===== config.mk =====
export PLATFORM = asap7
export DESIGN_NAME = mem_access_stage_flat
export DESIGN_NICKNAME = d
export VERILOG_FILES = /design/src/rtl/mem_access_stage_if.sv /design/src/rtl/mem_access_stage.sv /design/src/flat_wrapper.sv
export SDC_FILE = /design/constraint.sdc
export NUM_CORES = 1
export LEC_CHECK = 0
export BUFFER_PORTS_ARGS = -buffer_cell BUFx4_ASAP7_75t_R
export CORE_AREA = 1 1 14.8 15
export CORNER = BC
export DETAILED_ROUTE_END_ITERATION = 10
export DIE_AREA = 0 0 15.8 16
export GPL_TIMING_DRIVEN = 1
export MAX_ROUTING_LAYER = M5
export PLACE_DENSITY_LB_ADDON = 0.12
export RECOVER_POWER = 25
export SYNTH_ARGS = -nofsm -noshare
export SYNTH_HDL_FRONTEND = slang
export SYNTH_SLANG_ARGS = --single-unit

===== constraint.sdc =====
# times in ps, capacitances in fF
create_clock -name clk -period 510 [get_ports clk]
set_clock_uncertainty 5 [all_clocks]
set_input_delay 0 -clock clk [delete_from_list [all_inputs] [get_ports clk]]
set_output_delay 0 -clock clk [all_outputs]
set_load 5 [all_outputs]

===== src/rtl/mem_access_stage_if.sv =====
// Data-memory bus between the MEM stage (master) and data memory (slave).
// A request is held until a single-cycle ack; read data is valid with the ack.
interface mem_access_stage_if;
  logic        mem_req;
  logic        mem_we;
  logic [31:0] mem_addr;
  logic [31:0] mem_wdata;
  logic [31:0] mem_rdata;
  logic        mem_ack;

  modport master (
    output mem_req, mem_we, mem_addr, mem_wdata,
    input  mem_rdata, mem_ack
  );

  modport slave (
    input  mem_req, mem_we, mem_addr, mem_wdata,
    output mem_rdata, mem_ack
  );
endinterface


===== src/rtl/mem_access_stage.sv =====
// MEM pipeline stage: runs Lw/Sw/Ll/Sc over a req/ack memory bus, holds the LL/SC link
// bit, registers the write-back result for WB and stalls EX/ID while an access is pending.
module mem_access_stage #(
  parameter int TIMEOUT = 16,
  parameter int CNT_W   = 5
) (
  input  logic        clk,
  input  logic        rst,
  input  logic [5:0]  op_i,
  input  logic [31:0] regcData_i,
  input  logic [4:0]  regcAddr_i,
  input  logic        regcWr_i,
  input  logic [31:0] memAddr_i,
  input  logic [31:0] memData_i,
  input  logic [31:0] excptype_i,
  mem_access_stage_if.master bus,
  output logic [31:0] regData,
  output logic [4:0]  regAddr,
  output logic        regWr,
  output logic [5:0]  op_o,
  output logic        stall_o,
  output logic        llbit_o,
  output logic        align_err,
  output logic        bus_err
);

  localparam logic [5:0] OP_NOP = 6'h00;
  localparam logic [5:0] OP_LW  = 6'h23;
  localparam logic [5:0] OP_SW  = 6'h2B;
  localparam logic [5:0] OP_LL  = 6'h30;
  localparam logic [5:0] OP_SC  = 6'h38;

  localparam logic [0:0] ST_IDLE   = 1'b0;
  localparam logic [0:0] ST_ACCESS = 1'b1;

  localparam logic [CNT_W-1:0] TO_LAST = CNT_W'(TIMEOUT - 1);

  logic [0:0]       state_q, state_d;
  logic [CNT_W-1:0] cnt_q, cnt_d;
  logic [31:0]      regData_q, regData_d;
  logic [4:0]       regAddr_q, regAddr_d;
  logic             regWr_q, regWr_d;
  logic [5:0]       op_q, op_d;
  logic             llbit_q, llbit_d;
  logic             we_q, we_d;
  logic [31:0]      addr_q, addr_d;
  logic [31:0]      wdata_q, wdata_d;
  logic [5:0]       pop_q, pop_d;
  logic [4:0]       pdst_q, pdst_d;
  logic             pwr_q, pwr_d;
  logic             align_q, align_d;
  logic             buserr_q, buserr_d;
  logic             stall;
  logic             is_mem;

  assign is_mem = (op_i == OP_LW) || (op_i == OP_SW) || (op_i == OP_LL) || (op_i == OP_SC);

  always_comb begin
    state_d   = state_q;
    cnt_d     = cnt_q;
    regData_d = regData_q;
    regAddr_d = regAddr_q;
    regWr_d   = regWr_q;
    op_d      = op_q;
    llbit_d   = llbit_q;
    we_d      = we_q;
    addr_d    = addr_q;
    wdata_d   = wdata_q;
    pop_d     = pop_q;
    pdst_d    = pdst_q;
    pwr_d     = pwr_q;
    align_d   = 1'b0;
    buserr_d  = 1'b0;
    stall     = 1'b0;
    case (state_q)
      ST_IDLE: begin
        // Exception squash outranks everything, including a pending Sc's link check.
        if (excptype_i != 32'd0) begin
          regWr_d = 1'b0;
          op_d    = OP_NOP;
          llbit_d = 1'b0;
        end else if (!is_mem) begin
          regData_d = regcData_i;
          regAddr_d = regcAddr_i;
          regWr_d   = regcWr_i;
          op_d      = op_i;
        end else if (memAddr_i[1:0] != 2'b00) begin
          align_d = 1'b1;
          regWr_d = 1'b0;
          op_d    = OP_NOP;
        end else if ((op_i == OP_SC) && !llbit_q) begin
          regData_d = 32'd0;
          regAddr_d = regcAddr_i;
          regWr_d   = regcWr_i;
          op_d      = op_i;
        end else begin
          stall   = 1'b1;
          addr_d  = memAddr_i;
          wdata_d = memData_i;
          pop_d   = op_i;
          pdst_d  = regcAddr_i;
          pwr_d   = regcWr_i;
          we_d    = (op_i == OP_SW) || (op_i == OP_SC);
          cnt_d   = '0;
          regWr_d = 1'b0;
          op_d    = OP_NOP;
          state_d = ST_ACCESS;
        end
      end
      default: begin
        regWr_d = 1'b0;
        if (bus.mem_ack) begin
          state_d   = ST_IDLE;
          we_d      = 1'b0;
          regAddr_d = pdst_q;
          regWr_d   = pwr_q;
          op_d      = pop_q;
          case (pop_q)
            OP_SW: begin
              regData_d = 32'd0;
              regWr_d   = 1'b0;
            end
            OP_SC: begin
              regData_d = 32'd1;
              llbit_d   = 1'b0;
            end
            OP_LL: begin
              regData_d = bus.mem_rdata;
              llbit_d   = 1'b1;
            end
            default: regData_d = bus.mem_rdata;
          endcase
        end else if (cnt_q == TO_LAST) begin
          // Abandon the access; a late ack lands in IDLE and is ignored.
          buserr_d = 1'b1;
          we_d     = 1'b0;
          state_d  = ST_IDLE;
        end else begin
          stall = 1'b1;
          cnt_d = cnt_q + 1'b1;
        end
      end
    endcase
  end

  always_ff @(posedge clk) begin
    if (rst) begin
      state_q   <= ST_IDLE;
      cnt_q     <= '0;
      regData_q <= 32'd0;
      regAddr_q <= 5'd0;
      regWr_q   <= 1'b0;
      op_q      <= OP_NOP;
      llbit_q   <= 1'b0;
      we_q      <= 1'b0;
      addr_q    <= 32'd0;
      wdata_q   <= 32'd0;
      pop_q     <= OP_NOP;
      pdst_q    <= 5'd0;
      pwr_q     <= 1'b0;
      align_q   <= 1'b0;
      buserr_q  <= 1'b0;
    end else begin
      state_q   <= state_d;
      cnt_q     <= cnt_d;
      regData_q <= regData_d;
      regAddr_q <= regAddr_d;
      regWr_q   <= regWr_d;
      op_q      <= op_d;
      llbit_q   <= llbit_d;
      we_q      <= we_d;
      addr_q    <= addr_d;
      wdata_q   <= wdata_d;
      pop_q     <= pop_d;
      pdst_q    <= pdst_d;
      pwr_q     <= pwr_d;
      align_q   <= align_d;
      buserr_q  <= buserr_d;
    end
  end

  assign bus.mem_req   = (state_q == ST_ACCESS);
  assign bus.mem_we    = we_q;
  assign bus.mem_addr  = addr_q;
  assign bus.mem_wdata = wdata_q;
  assign regData       = regData_q;
  assign regAddr       = regAddr_q;
  assign regWr         = regWr_q;
  assign op_o          = op_q;
  assign stall_o       = stall;
  assign llbit_o       = llbit_q;
  assign align_err     = align_q;
  assign bus_err       = buserr_q;

endmodule


===== src/flat_wrapper.sv =====
// flat-port wrapper written by rule: the top's interface ports become plain ports
module mem_access_stage_flat 
#(
  parameter int TIMEOUT = 16,
  parameter int CNT_W   = 5
)
  (clk, rst, op_i, regcData_i, regcAddr_i, regcWr_i, memAddr_i, memData_i, excptype_i, regData, regAddr, regWr, op_o, stall_o, llbit_o, align_err, bus_err, bus_mem_req, bus_mem_we, bus_mem_addr, bus_mem_wdata, bus_mem_rdata, bus_mem_ack);
  mem_access_stage_if bus_i ();
  input  logic clk;
  input  logic rst;
  input  logic [5:0] op_i;
  input  logic [31:0] regcData_i;
  input  logic [4:0] regcAddr_i;
  input  logic regcWr_i;
  input  logic [31:0] memAddr_i;
  input  logic [31:0] memData_i;
  input  logic [31:0] excptype_i;
  output logic [31:0] regData;
  output logic [4:0] regAddr;
  output logic regWr;
  output logic [5:0] op_o;
  output logic stall_o;
  output logic llbit_o;
  output logic align_err;
  output logic bus_err;
  output wire logic [$bits(bus_i.mem_req)-1:0] bus_mem_req;
  output wire logic [$bits(bus_i.mem_we)-1:0] bus_mem_we;
  output wire logic [$bits(bus_i.mem_addr)-1:0] bus_mem_addr;
  output wire logic [$bits(bus_i.mem_wdata)-1:0] bus_mem_wdata;
  input wire logic [$bits(bus_i.mem_rdata)-1:0] bus_mem_rdata;
  input wire logic [$bits(bus_i.mem_ack)-1:0] bus_mem_ack;
  assign bus_mem_req = bus_i.mem_req;
  assign bus_mem_we = bus_i.mem_we;
  assign bus_mem_addr = bus_i.mem_addr;
  assign bus_mem_wdata = bus_i.mem_wdata;
  assign bus_i.mem_rdata = bus_mem_rdata;
  assign bus_i.mem_ack = bus_mem_ack;
  mem_access_stage #(.TIMEOUT(TIMEOUT), .CNT_W(CNT_W)) u_core (.clk(clk), .rst(rst), .op_i(op_i), .regcData_i(regcData_i), .regcAddr_i(regcAddr_i), .regcWr_i(regcWr_i), .memAddr_i(memAddr_i), .memData_i(memData_i), .excptype_i(excptype_i), .bus(bus_i), .regData(regData), .regAddr(regAddr), .regWr(regWr), .op_o(op_o), .stall_o(stall_o), .llbit_o(llbit_o), .align_err(align_err), .bus_err(bus_err));
endmodule

Yosys cells after proc, flatten, opt, wreduce, memory -nomap -nowiden. Index checks and enable logic that the tools add are counted.

Equality and inequality tests: 18. $add $sub $neg: 1. Bitwise gates (word level): 5. Mux-type cells: 53. Reduce and logical (&&, ||, !) cells: 17.

Operators by type and width (number): 32-bit 2-to-1 mux (6); 5-bit 2-to-1 mux (13); 32-bit one-hot mux with 2 select lines (1); 6-bit == test (second input constant) (7); 6-bit 2-to-1 mux (6); 32-bit nonzero test (1); 1-bit 2-to-1 mux (26); 5-bit AND reduction (2); 2-bit by 1-bit != test with 1-bit output (second input constant) (3); 2-bit != test (second input constant) (3); 3-bit by 2-bit != test with 1-bit output (second input constant) (2); 3-bit != test (second input constant) (2); 6-bit AND reduction (1); 2-bit nonzero test (3); 5-bit by 1-bit adder with 5-bit output (second input constant) (1); 5-bit by 4-bit == test with 1-bit output (second input constant) (1); 1-bit inverter (5); 1-bit logical OR (4); 4-bit AND reduction (1); 4-bit OR reduction (1); 3-bit AND reduction (1); 3-bit OR reduction (1); 1-bit one-hot mux with 2 select lines (1); 1-bit logical AND (1); 1-bit logical NOT (1).

Bits of input ports: 175. Bits in registers: 130. Output and inout port bits: 114. Word-level logic and storage cells: 109.

Longest topological paths before layout. Gate-level depths: netlist (run 1).

Depth after elaboration: 7. Mapped depth: 8. Gate-level depth less buffers: 6.

Worst setup path before layout (run 1). No wires, ideal clock.

Kind: reg-to-reg. From: register u_core.llbit_q (netlist: u_core.llbit_o). To: register u_core.regData_q[12] (netlist: u_core.regData[12]). Data required time: 489.8 ps. Period minus slack after synthesis: 210.3 ps. Buffers on the path: 2. Cell stages (with the launch flop): 8. Library setup time: 15.2 ps. Slack: 299.7 ps. Arrival: 190.1 ps. Path through: DFFHQNx1 -> AND4x1 -> AND3x1 -> OAI21x1 -> BUFx3 -> NAND2x1 -> BUFx2 -> OA211x2.

Longest elaborated chain between the ends: 4.

Ends and longest elaborated chain: start, declared (RTL line mem_access_stage.sv:44) `logic llbit_q, llbit_d;`; start signal, assigned (RTL line mem_access_stage.sv:170) `llbit_q <= llbit_d;`; 1-bit logical NOT (RTL line mem_access_stage.sv:91) `end else if ((op_i == OP_SC) && !llbit_q) begin`; 1-bit logical AND (RTL line mem_access_stage.sv:91); 3-bit by 2-bit != test with 1-bit output (no source line); 4-bit AND reduction (no source line); end signal, assigned (RTL line mem_access_stage.sv:166) `regData_q <= regData_d;`; end, declared (RTL line mem_access_stage.sv:40) `logic [31:0] regData_q, regData_d;`.

No other way between the ends. A chain may end at the register's enable or synchronous reset.

Final worst setup path (run 1).
From: register u_core.state_q (netlist: u_core.bus.mem_req). To: register u_core.regData_q[31] (netlist: u_core.regData[31]).

Longest elaborated chain between the ends: 2. Elaborated cells between the ends (all ways): 6. Classes of those cells: 4 x eq/ne; 1 x mux; 1 x reduce/logical.

Ends and longest elaborated chain: start, declared (RTL line mem_access_stage.sv:38) `logic [0:0] state_q, state_d;`; start signal, assigned (RTL line mem_access_stage.sv:164) `state_q <= state_d;`; 3-bit by 2-bit != test with 1-bit output (no source line) (tied with other cells); 4-bit AND reduction (no source line).

Parallel ways exist; a longest one is shown, timed or not.

==> summary.txt, run 1 <==
Power and ir drop
  – Max VDD drop: 2950 µV
  – PD cells: 6550 nW/µm²
  – LEAKAGE: 107 nW
  – Overall power: 0.000992 W

Timing
  – Hold Slack: 3.38 ps
  – Final hold violation count: 0
  – Period Utilization, post-route: between 60% and 70%
  – Max Slew Vio Count: 0
  – Setup violations, final: 0
  – RSZ-0062 raised after global routing: false
  – Max Clock Freq: 2980 MHz
  – Slew @ Worst Pin: between 200 and 300 ps
  – Setup TNS: 0 ps
  – Final Critical Period: ~340 ps
  – Worst slew margin: 8.18%

Final layout
  – Most frequent cells in the layout: 443 x BUFx2, 289 x BUFx4, 130 x DFFHQNx1
  – Antenna Diode Count: 0
  – Fillers: 772
  – Design Area, Final: roughly 150 µm²
  – Util after Layout: between 70 and 80%
  – Area Growth Syn to Fin: 79.9%
  – Most common cell after layout, fill and taps aside: BUFx2
  – Nets@finish: 1517
  – Layout cell share with drive strength beyond 1: 69.2%
  – Area of the multi-input gates: between 30 and 40 µm²
  – Sequential Area: 37.9 µm²

Synthesis
  – Synthesized Nets: 814
  – Synth Instances: 639
  – Synth Area per Inst: about 0.13 µm²
  – FFs w/ async S/R, synth: 0%
  – Synth top area share: 45.1%
  – Flops & latches, synth: between 100 and 150
  – Top cells by area, synth: DFFHQNx1 45%, OA211x2 16%, NAND2x1 8.6%
  – Synth Flop Type: DFFHQNx1
  – Synthesized area: 84.1 µm²
  – Register area share after synthesis: 45.1%
  – Cell taking the most area after synthesis: DFFHQNx1
  – Yosys warnings: 1
  – Netlist cell types: 29

CTS
  – Longest Clk Path Bufs: 2
  – Post_cts resized: 0
  – TritonCTS clock tree: built
  – Clk sinks: 130
  – Clk Latency, worst-skew pair: 62 ps
  – Clk slew on worst S/H paths: between 10 and 15 ps
  – Clk root buf: BUFx4
  – Number of CTS-inserted buffers: 17
  – H-tree levels: 4

Place
  – Port Buf Inserts: approximately 290
  – GP Congestion: 0.613
  – Post-DP HPWL: 1.60 mm
  – Placed Area: 113 µm²

Worst setup path
  – CP max stage delay: between 70 and 80 ps
  – Worst Setup SP: u_core.bus.mem_req$_SDFF_PP0_
  – Worst reg2reg setup slack: 174 ps
  – Worst r2r src: u_core.bus.mem_req$_SDFF_PP0_
  – Reg-to-reg endpoint: u_core.regData[31]$_SDFFE_PP0P_
  – Crit-path cells: AND5x2 > OAI21x1 > NAND2x1 > BUFx3 > OA211x2 > BUFx2
  – Slowest CP cell: DFFHQNx1
  – Crit path max fanout: 38
  – CP endpoint kind: register
  – Critical path class: register to register
  – Worst EP arrival: 385 ps
  – CP startpoint kind: register
  – Crit path required time: around 560 ps
  – Reg2Reg Depth: 6
  – Worst setup path endpoint: u_core.regData[31]$_SDFFE_PP0P_

Floorplan
  – Die Wd: around 16 µm
  – Cell row count: around 50
  – Io pins: 289
  – Initial Util: 44.4%
  – Core area: 190 µm²
  – Die Span Y: 16 µm
  – Die area: 253 µm²

GRT
  – Total GRT Usage: 14.7%
  – Largest net degree at the start of global routing: 126
  – Vias in the first global route: 7776
  – Remaining Overflow, GRT: 0
  – First-pass GRT wire length: 3.70 mm

Drt
  – M4 WL post-DR: 313 µm
  – Drt first pass iters: 4
  – Wire length on M3: around 1.5 mm
  – Top Layer Used: M5
  – Antenna Violating Nets Remaining: 0
  – WL M2: a little under 1 mm
  – Iter 0 DRT Violations: 220
  – WL/cell: 1.98 µm
  – DR vias/cell: 6.38
  – Vias: 9298
  – Residual DRC: 0
  – WL final: approximately 2.9 mm

Hold path
  – Hold Startpoint: regcData_i[26]
  – Hold Path Class: input port to register

Flow run
  – Max Cap Violations: 0

Outcome
  – Status: finished clean
-- routing by layer --
metal  track usage, %  up-vias
M4               6.19      167
M5               4.29        0
M6                  -        0
M2               23.2     4774
M7                  -        -
M1                  -     3627
M3               21.9      730
-- cells in the mapped netlist (9+ instances only) --
cell type,number
AND3x1,9
AND4x1,9
AO21x1,14
AO222x2,32
BUFx2,36
BUFx3,10
DFFHQNx1,130
INVx1,129
NAND2x1,83
NOR2x1,14
OA211x2,113
OR4x1,11
-- power by group --
group	leakage, nW	switching [W]	internal (W)
logic	80.1	0.0000327	0.0000819
clock network	5.88	0.000172	0.000320
registers	21.5	0.0000000000000263	0.000385
total	107	0.000205	0.000787
-- kinds of logic (layout without fill, tap and decap cells) --
logic type | count (synthesis) | in the layout | share of synthesized area (%)
XOR/XNOR | 1 | 1 | 0.191
flip-flops | 130 | 130 | 45.1
AO/OA/AOI/OAI | 181 | 181 | 27.1
AND/OR/NAND/NOR | 146 | 146 | 15.9
buffers and inverters | 181 | 897 | 11.7
-- metrics by stage --
step	setup slack, ps	cells
after floorplan	300	639
after global placement	197	982
after detailed placement	192	982
after CTS	193	1219
after global routing	162	1457
final	174	1457
-- how the worst min path moves through the flow --
| stage | to | depth (start not counted) | slack (ps) |
|---|---|---|---|
| 6_report | u_core.regData[26]$_SDFFE_PP0P_ | 5 | 3 |
| 5_1_grt | u_core.regData[27]$_SDFFE_PP0P_ | 5 | 0.2 |
| 4_1_cts | u_core.pdst_q[0]$_SDFFE_PP0P_ | 2 | -41 |
| 3_5_place_dp | u_core.regWr$_SDFF_PP0_ | 3 | 16 |
| 3_3_place_gp | u_core.regWr$_SDFF_PP0_ | 3 | 16 |
| 2_1_floorplan | u_core.regWr$_SDFF_PP0_ | 2 | -3 |
-- sequential cells by signal, indices dropped and copies added (netlist names) --
name / cells
u_core.bus.mem_we: 1
u_core.pwr_q: 1
u_core.align_err: 1
u_core.pdst_q: 5
u_core.bus_err: 1
u_core.bus.mem_wdata: 32
u_core.regData: 32
u_core.bus.mem_req: 1
u_core.regWr: 1
u_core.regAddr: 5
u_core.llbit_o: 1
u_core.bus.mem_addr: 32
u_core.cnt_q: 5
u_core.op_o: 6
u_core.pop_q: 6
-- critical path: cells and delay by family, from the launching register on --
kind,cells,cell delay [ps]
and+or+nand+nor,2,85
AOI/OAI and AO/OA,2,92
DFF,1,77
buffers and inverters,2,51
-- timing repair --
| action | 4_1_cts | 5_1_grt |
|---|---|---|
| endpoints found under the hold margin | 126 | 119 |
| hold buffers | 205 | 238 |
| setup buffers | 0 | 0 |
-- area by class of cell --
class,count,share of cell area (%)
Clock inverter,7,0.395
Timing Repair Buffer,736,41.1
Sequential cell,130,25.1
Clock buffer,25,3.71
Multi-Input combinational cell,328,24.0
Inverter,129,3.74
Tap cell,102,1.97
No activity file was read; power rests on OpenSTA's default activity.
==> run 2: changes to the inputs <==
CORE_AREA = 1 1 15 15.2   (was 1 1 14.8 15)
DIE_AREA = 0 0 16 16.2   (was 0 0 15.8 16)
clock period = 270 ps   (was 510 ps; I/O delays follow)
==> run 2 against run 1 <==
Net effect: maximum frequency increased by 29%; design area increased by 0.42%; count of clock-buffer cells in the layout is 3 higher; highest routed layer unchanged.
==> summary.txt, run 2 (synthesized netlist as in run 1, its figures left out) <==
Outcome
  – Status: finished clean

Drt
  – Iter 0 DRT Violations: 209 (-5.0%)
  – WL/cell: 1.92 µm (-2.7%)
  – DR vias/cell: 6.26 (-1.9%)
  – Residual DRC: 0 (unchanged)
  – WL final: 2.82 mm (-2.2%)
  – Drt first pass iters: 4 (unchanged)
  – Vias: 9170 (-1.4%)
  – Antenna Violating Nets Remaining: 0 (unchanged)

Timing
  – Setup TNS: 0 ps (unchanged)
  – Worst slew margin: 71.4% (+63 points)
  – Hold Slack: 2.35 ps (-1.03 ps)
  – Setup violations, final: 0 (unchanged)
  – Slew @ Worst Pin: 91.7 ps (-202 ps)
  – Period Utilization, post-route: 96.5% (+31 points)
  – Max Clock Freq: 3840 MHz (+29%)
  – Final hold violation count: 0 (unchanged)
  – Max Slew Vio Count: 0 (unchanged)
  – RSZ-0062 raised after global routing: false
  – Final Critical Period: 261 ps (-74.9 ps)

GRT
  – Total GRT Usage: 14.5% (-0.23 points)
  – Largest net degree at the start of global routing: 55 (-56%)
  – Remaining Overflow, GRT: 0 (unchanged)
  – Vias in the first global route: 7984 (+2.7%)
  – First-pass GRT wire length: 3.79 mm (+2.3%)

Final layout
  – Most frequent cells in the layout: 438 x BUFx2, 289 x BUFx4, 130 x DFFHQNx1
  – Util after Layout: 77.7% (-2.1 points)
  – Nets@finish: 1524 (+0.46%)
  – Area Growth Syn to Fin: 80.7%
  – Layout cell share with drive strength beyond 1: 69.4% (+0.14 points)
  – Antenna Diode Count: 0 (unchanged)
  – Most common cell after layout, fill and taps aside: BUFx2

Floorplan
  – Core area: 196 µm² (+3.2%)
  – Io pins: 289 (unchanged)
  – Cell row count: 52 (+2.0%)
  – Initial Util: 43.0% (-1.4 points)
  – Die area: 259 µm² (+2.5%)
  – Die Wd: 16 µm (+1.3%)
  – Die Span Y: 16.2 µm (+1.2%)

Flow run
  – Max Cap Violations: 0 (unchanged)

CTS
  – Clk sinks: 130 (unchanged)
  – TritonCTS clock tree: built
  – CTS Hold Bufs: 208 (+1.5%)
  – Clk root buf: BUFx4
  – H-tree levels: 4 (unchanged)
  – Clk slew on worst S/H paths: 11 ps (about the same)
  – Longest Clk Path Bufs: 2 (unchanged)
  – Clk Latency, worst-skew pair: 62 ps (about the same)
  – Postcts setup bufs: 0 (unchanged)
  – Post_cts resized: 0 (unchanged)
  – Number of CTS-inserted buffers: 17 (unchanged)

Power and ir drop
  – Switch Pwr: 0.000363 W (+77%)
  – LEAKAGE: 109 nW (+1.3%)
  – Seq pwr share: 39.6% (+0.8 points)
  – PD cells: 12100 nW/µm² (+85%)
  – Sw Share: 19.7% (-0.91 points)
  – Max VDD drop: 4720 µV (+60%)
  – Int Power: 0.00148 W (+88%)
  – Comb pwr share: 11.7% (about the same)
  – Clock share of power: 48.8% (-0.8 points)

Worst setup path
  – Critical path class: register to register
  – Crit path max fanout: 28 (-26%)
  – Worst EP arrival: 311 ps (-74 ps)
  – CP startpoint kind: register
  – CP endpoint kind: register
  – Crit path required time: 320 ps (-239 ps)

Place
  – GP Congestion: 0.623 (+1.6%)
  – Port Buf Inserts: 288 (unchanged)
  – Post-DP HPWL: 1.70 mm (+5.8%)

Hold path
  – Hold Path Class: input port to register
run 2: cell count changes in the layout (fill, tap and decap cells not counted):
| cell | previous run | this run |
|---|---|---|
| INVx3 | 5 | 2 |
| BUFx4f | 2 | 4 |
| BUFx2 | 443 | 438 |
| BUFx6f | 2 | 4 |
| BUFx24 | 3 | 2 |
| INVx6 | 2 | 1 |
| BUFx3 | 3 | 14 |
| BUFx12 | 3 | 4 |
run 2: metal layers:
layer | GRT usage, % | routed length [µm] | up-vias
M7 | - | 0 | -
M6 | - | 0 | 0
M5 | 3.69 | 124 | 0
M4 | 6.35 | 330 | 139
M3 | 21.2 | 1390 | 671
M2 | 23.5 | 973 | 4720
M1 | - | - | 3640
run 2: path summary, 6_finish.rpt:
kind	start	endpoint	cells after the start	slack, ps
worst min register to register	u_core.bus.mem_addr[0]$_SDFFE_PP0P_	u_core.bus.mem_addr[0]$_SDFFE_PP0P_	2	37
worst min-delay path	op_i[0]	u_core.op_o[0]$_SDFFE_PP0P_	7	2
worst max register to register	u_core.bus.mem_req$_SDFF_PP0_	u_core.regData[6]$_SDFFE_PP0P_	7	9
worst max-delay path	u_core.bus.mem_req$_SDFF_PP0_	u_core.regData[6]$_SDFFE_PP0P_	7	9
run 2: power groups by stage:
stage / sequential [W] / clock [W] / combinational [W]
6_report: 0.000728 / 0.000897 / 0.000214
5_1_grt: 0.000727 / 0.000926 / 0.000221
4_1_cts: 0.000728 / 0.000899 / 0.000160
3_5_place_dp: 0.000750 / 0 / 0.000116
3_3_place_gp: 0.000750 / 0 / 0.000115
2_1_floorplan: 0.000750 / 0 / 0.0000226
run 2: critical path, cell delays in order, from the launching register on:
cell      delay, ps
DFFHQNx1         57
AND5x2           39
OAI21x1          26
BUFx6f           26
AO222x2          37
BUFx2            14
OA211x2          25
BUFx2            14
run 2: layout make-up:
class                           instances  area (µm²)
Clock buffer                           28        5.72
Clock inverter                          3       0.262
Fill cell                             850        43.6
Inverter                              129        5.66
Multi-Input combinational cell        328        36.3
Sequential cell                       130        37.9
Tap cell                              104        3.03
Timing Repair Buffer                  743        63.1
run 2: through the flow:
step,setup slack [ps],cells,power (W),cell area (µm²)
after CTS,26.2,1236,0.00179,135
after global placement,29.9,997,0.000865,114
after global routing,6.19,1465,0.00187,152
after detailed placement,25.5,997,0.000866,114
final,9.37,1465,0.00184,152
after floorplan,59.7,639,0.000772,84.1
==> run 3: changes to the inputs <==
ABC_AREA = 1   (was not set)
CORE_AREA = 1 1 16.6 16.8   (was 1 1 15 15.2)
DIE_AREA = 0 0 17.6 17.8   (was 0 0 16 16.2)
GPL_ROUTABILITY_DRIVEN = 0   (was not set)
==> run 3 against run 2 <==
Net effect: final cell count rose by 26%; total power rose by 5.9%; register-to-register slack got worse by 3 ps; flip-flop and latch count did not move; clock power fell by 3.7%; largest power group unchanged.
==> summary.txt, run 3 <==
Floorplan
  – Die Span Y: 17.8 µm (+9.9%)
  – Io pins: 289 (unchanged)
  – Die area: 313 µm² (+21%)
  – Initial Util: 44.0% (+0.99 points)
  – Die Wd: 17.6 µm (+10%)
  – Core area: 244 µm² (+25%)
  – Cell row count: 58 (+12%)

Worst setup path
  – Crit path max fanout: 31 (+11%)
  – CP endpoint kind: register
  – Reg-to-reg endpoint: u_core.regData[4]$_SDFFE_PP0P_
  – Worst reg2reg setup slack: 6 ps (-3 ps)
  – Worst r2r src: u_core.bus.mem_req$_SDFF_PP0_
  – Reg2Reg Depth: 10 (+3)
  – Critical path class: register to register
  – CP startpoint kind: register
  – Worst EP arrival: 314 ps (+4 ps)
  – Crit path required time: 321 ps (about the same)

Final layout
  – Most common cell after layout, fill and taps aside: BUFx2
  – Layout cell share with drive strength beyond 1: 59.6% (-9.7 points)
  – Area Growth Syn to Fin: 72.0%
  – Util after Layout: 75.6% (-2.1 points)
  – Most frequent cells in the layout: 559 x BUFx2, 289 x BUFx4, 152 x NOR2x1
  – Nets@finish: 1894 (+24%)
  – Design Area, Final: 184 µm² (+21%)
  – Antenna Diode Count: 0 (unchanged)

Timing
  – Final worst-path setup slack: 6.46 ps (-2.91 ps)
  – Slew @ Worst Pin: 131 ps (+39.5 ps)
  – Hold Slack: 0.229 ps (-2.12 ps)
  – Period Utilization, post-route: 97.6% (+1.1 points)
  – Final Critical Period: 264 ps (+2.91 ps)
  – Final hold violation count: 0 (unchanged)
  – Max Slew Vio Count: 0 (unchanged)
  – Worst slew margin: 59.0% (-12 points)
  – Setup violations, final: 0 (unchanged)
  – Max Clock Freq: 3790 MHz (-1.1%)

Place
  – Post-DP HPWL: 1.72 mm (+1.5%)
  – Post-Place Setup Slack: 43.1 ps (+17.6 ps)
  – Placed Area: 137 µm² (+20%)
  – Port Buf Inserts: 288 (unchanged)

CTS
  – Clk Latency, worst-skew pair: 62 ps (about the same)
  – Number of CTS-inserted buffers: 17 (unchanged)
  – Longest Clk Path Bufs: 2 (unchanged)
  – Clk slew on worst S/H paths: 13 ps (about the same)
  – H-tree levels: 4 (unchanged)
  – TritonCTS clock tree: built
  – Clk root buf: BUFx4
  – Clk sinks: 130 (unchanged)

Hold path
  – WHS Endpoint: u_core.bus.mem_addr[31]$_SDFFE_PP0P_
  – Hold Startpoint: memAddr_i[31]
  – Hold Path Class: input port to register
  – Hold Path Cell Cnt: 7 (unchanged)

Synthesis
  – Cell taking the most area after synthesis: DFFHQNx1
  – FFs w/ async S/R, synth: 0% (unchanged)
  – Flops & latches, synth: 130 (unchanged)
  – Synth Flop Type: DFFHQNx1
  – Post-synthesis xor/xnor area fraction: 0.150% (-0.041 points)
  – Yosys warnings: 1 (unchanged)
  – Synthesized Nets: 1058 (+30%)
  – Synthesized area: 107 µm² (+27%)
  – Synth Area per Inst: 0.121 µm² (-7.8%)
  – Register area share after synthesis: 35.4% (-9.7 points)
  – Top cells by area, synth: DFFHQNx1 35%, NOR2x1 12%, OAI21x1 12%
  – Post-synthesis simple-gate area fraction: 37.5% (+22 points)
  – Synth top area share: 35.4% (-9.7 points)
  – Largest family of logic cells by synthesized area: simple AND/OR/NAND/NOR gates
  – Fraction of the mapped netlist area in adder cells: 0% (unchanged)
  – Compound-Gate Fraction of Synth Area: 16.4% (-11 points)
  – Netlist cell types: 26 (-10%)
  – Count leader, synth: NOR2x1
  – Synth Instances: 883 (+38%)
  – Top cells by count, synth: 153 x NOR2x1, 138 x INVx1, 130 x DFFHQNx1

Drt
  – M4 WL post-DR: 311 µm (-5.8%)
  – Iter 0 DRT Violations: 81 (-61%)
  – Drt first pass iters: 3 (-1)
  – Top Layer Used: M5
  – DR vias/cell: 5.58 (-11%)
  – Vias: 10312 (+12%)
  – Wire length on M3: 1.45 mm (+4.4%)
  – Residual DRC: 0 (unchanged)
  – WL/cell: 1.61 µm (-16%)
  – WL M2: 1.06 mm (+8.9%)
  – Antenna Violating Nets Remaining: 0 (unchanged)
  – WL final: 2.97 mm (+5.4%)

GRT
  – Vias in the first global route: 8895 (+11%)
  – Total GRT Usage: 13.0% (-1.5 points)
  – First-pass GRT wire length: 4.10 mm (+8.2%)
  – Largest net degree at the start of global routing: 46 (-16%)
  – Remaining Overflow, GRT: 0 (unchanged)

Flow run
  – Max Cap Violations: 0 (unchanged)

Power and ir drop
  – LEAKAGE: 124 nW (+14%)
  – PD cells: 10600 nW/µm² (-13%)
  – Max VDD drop: 6530 µV (+38%)

Outcome
  – Status: finished clean
[run 3: cell count changes in the layout (fill, tap and decap cells not counted), sizes merged, moves of 11 or more]
| cell | previous run | this run |
|---|---|---|
| NOR2 | 14 | 184 |
| INV | 132 | 148 |
| OA211 | 113 | 0 |
| NAND3 | 0 | 32 |
| OA21 | 5 | 16 |
| AND2 | 5 | 76 |
| NAND2 | 83 | 95 |
| AO222 | 32 | 0 |
| BUF | 771 | 888 |
| OAI21 | 2 | 112 |
[run 3: repair_timing]
action / 4_1_cts / 5_1_grt
resized for setup: 3 / 0
cloned: 0 / 0
hold buffers: 260 / 298
hold endpoints to repair: 129 / 101
setup buffers: 0 / 3
endpoints found under the setup margin: 1 / 1
[run 3: critical path, stage by stage (launching register included)]
cell	delay, ps
DFFHQNx2	57
BUFx3	32
AOI21x1	13
BUFx6f	20
NAND3x1	26
NAND2x1	8
BUFx2	15
OAI21x1	8
BUFx2	18
NOR2x1	7
BUFx2	14
[run 3: worst max-delay path by stage]
stage | end | depth (start not counted) | startpoint
final | u_core.regData[4]$_SDFFE_PP0P_ | 10 | u_core.bus.mem_req$_SDFF_PP0_
after global routing | u_core.regData[30]$_SDFFE_PP0P_ | 10 | u_core.bus.mem_req$_SDFF_PP0_
after CTS | stall_o | 7 | u_core.cnt_q[0]$_SDFFE_PP0P_
after detailed placement | stall_o | 6 | u_core.bus.mem_req$_SDFF_PP0_
after global placement | u_core.bus.mem_addr[8]$_SDFFE_PP0P_ | 10 | op_i[0]
after floorplan | u_core.regData[10]$_SDFFE_PP0P_ | 7 | u_core.bus.mem_req$_SDFF_PP0_
[run 3: final cells by class]
type | instances | area [µm²]
fillers | 1123 | 59.3
clock buffers | 22 | 4.67
repair buffers | 866 | 72.6
well taps | 116 | 3.38
multi-input cells | 564 | 58.0
clock inverters | 10 | 1.44
inverters | 140 | 6.20
flip-flops and latches | 130 | 37.9
[run 3: kinds of logic after synthesis]
kind of cell,after synthesis
compound gates,156
flops,130
simple gates,407
xor+xnor,1
buf+inv,189
[run 3: routing by layer]
metal  global-route usage (%)  vias up
M6                          -        0
M4                       4.24      157
M7                          -        -
M2                       22.3     5223
M1                          -     4352
M5                       3.85        0
M3                       19.0      580
[run 3: report_power, final]
| part | switching [W] | internal (W) | total (W) | leakage (nW) |
|---|---|---|---|---|
| clock network | 0.000349 | 0.000514 | 0.000864 | 5.29 |
| registers | 0.0000000000000503 | 0.000726 | 0.000726 | 21.5 |
| logic | 0.000130 | 0.000227 | 0.000357 | 97.2 |
[run 3: per-stage QoR]
step	setup TNS [ps]	instances	total power (W)
after floorplan	0	883	0.000843
after global placement	0	1255	0.000953
after detailed placement	0	1255	0.000953
after CTS	0	1547	0.00186
after global routing	-10.5	1848	0.00199
final	0	1848	0.00195
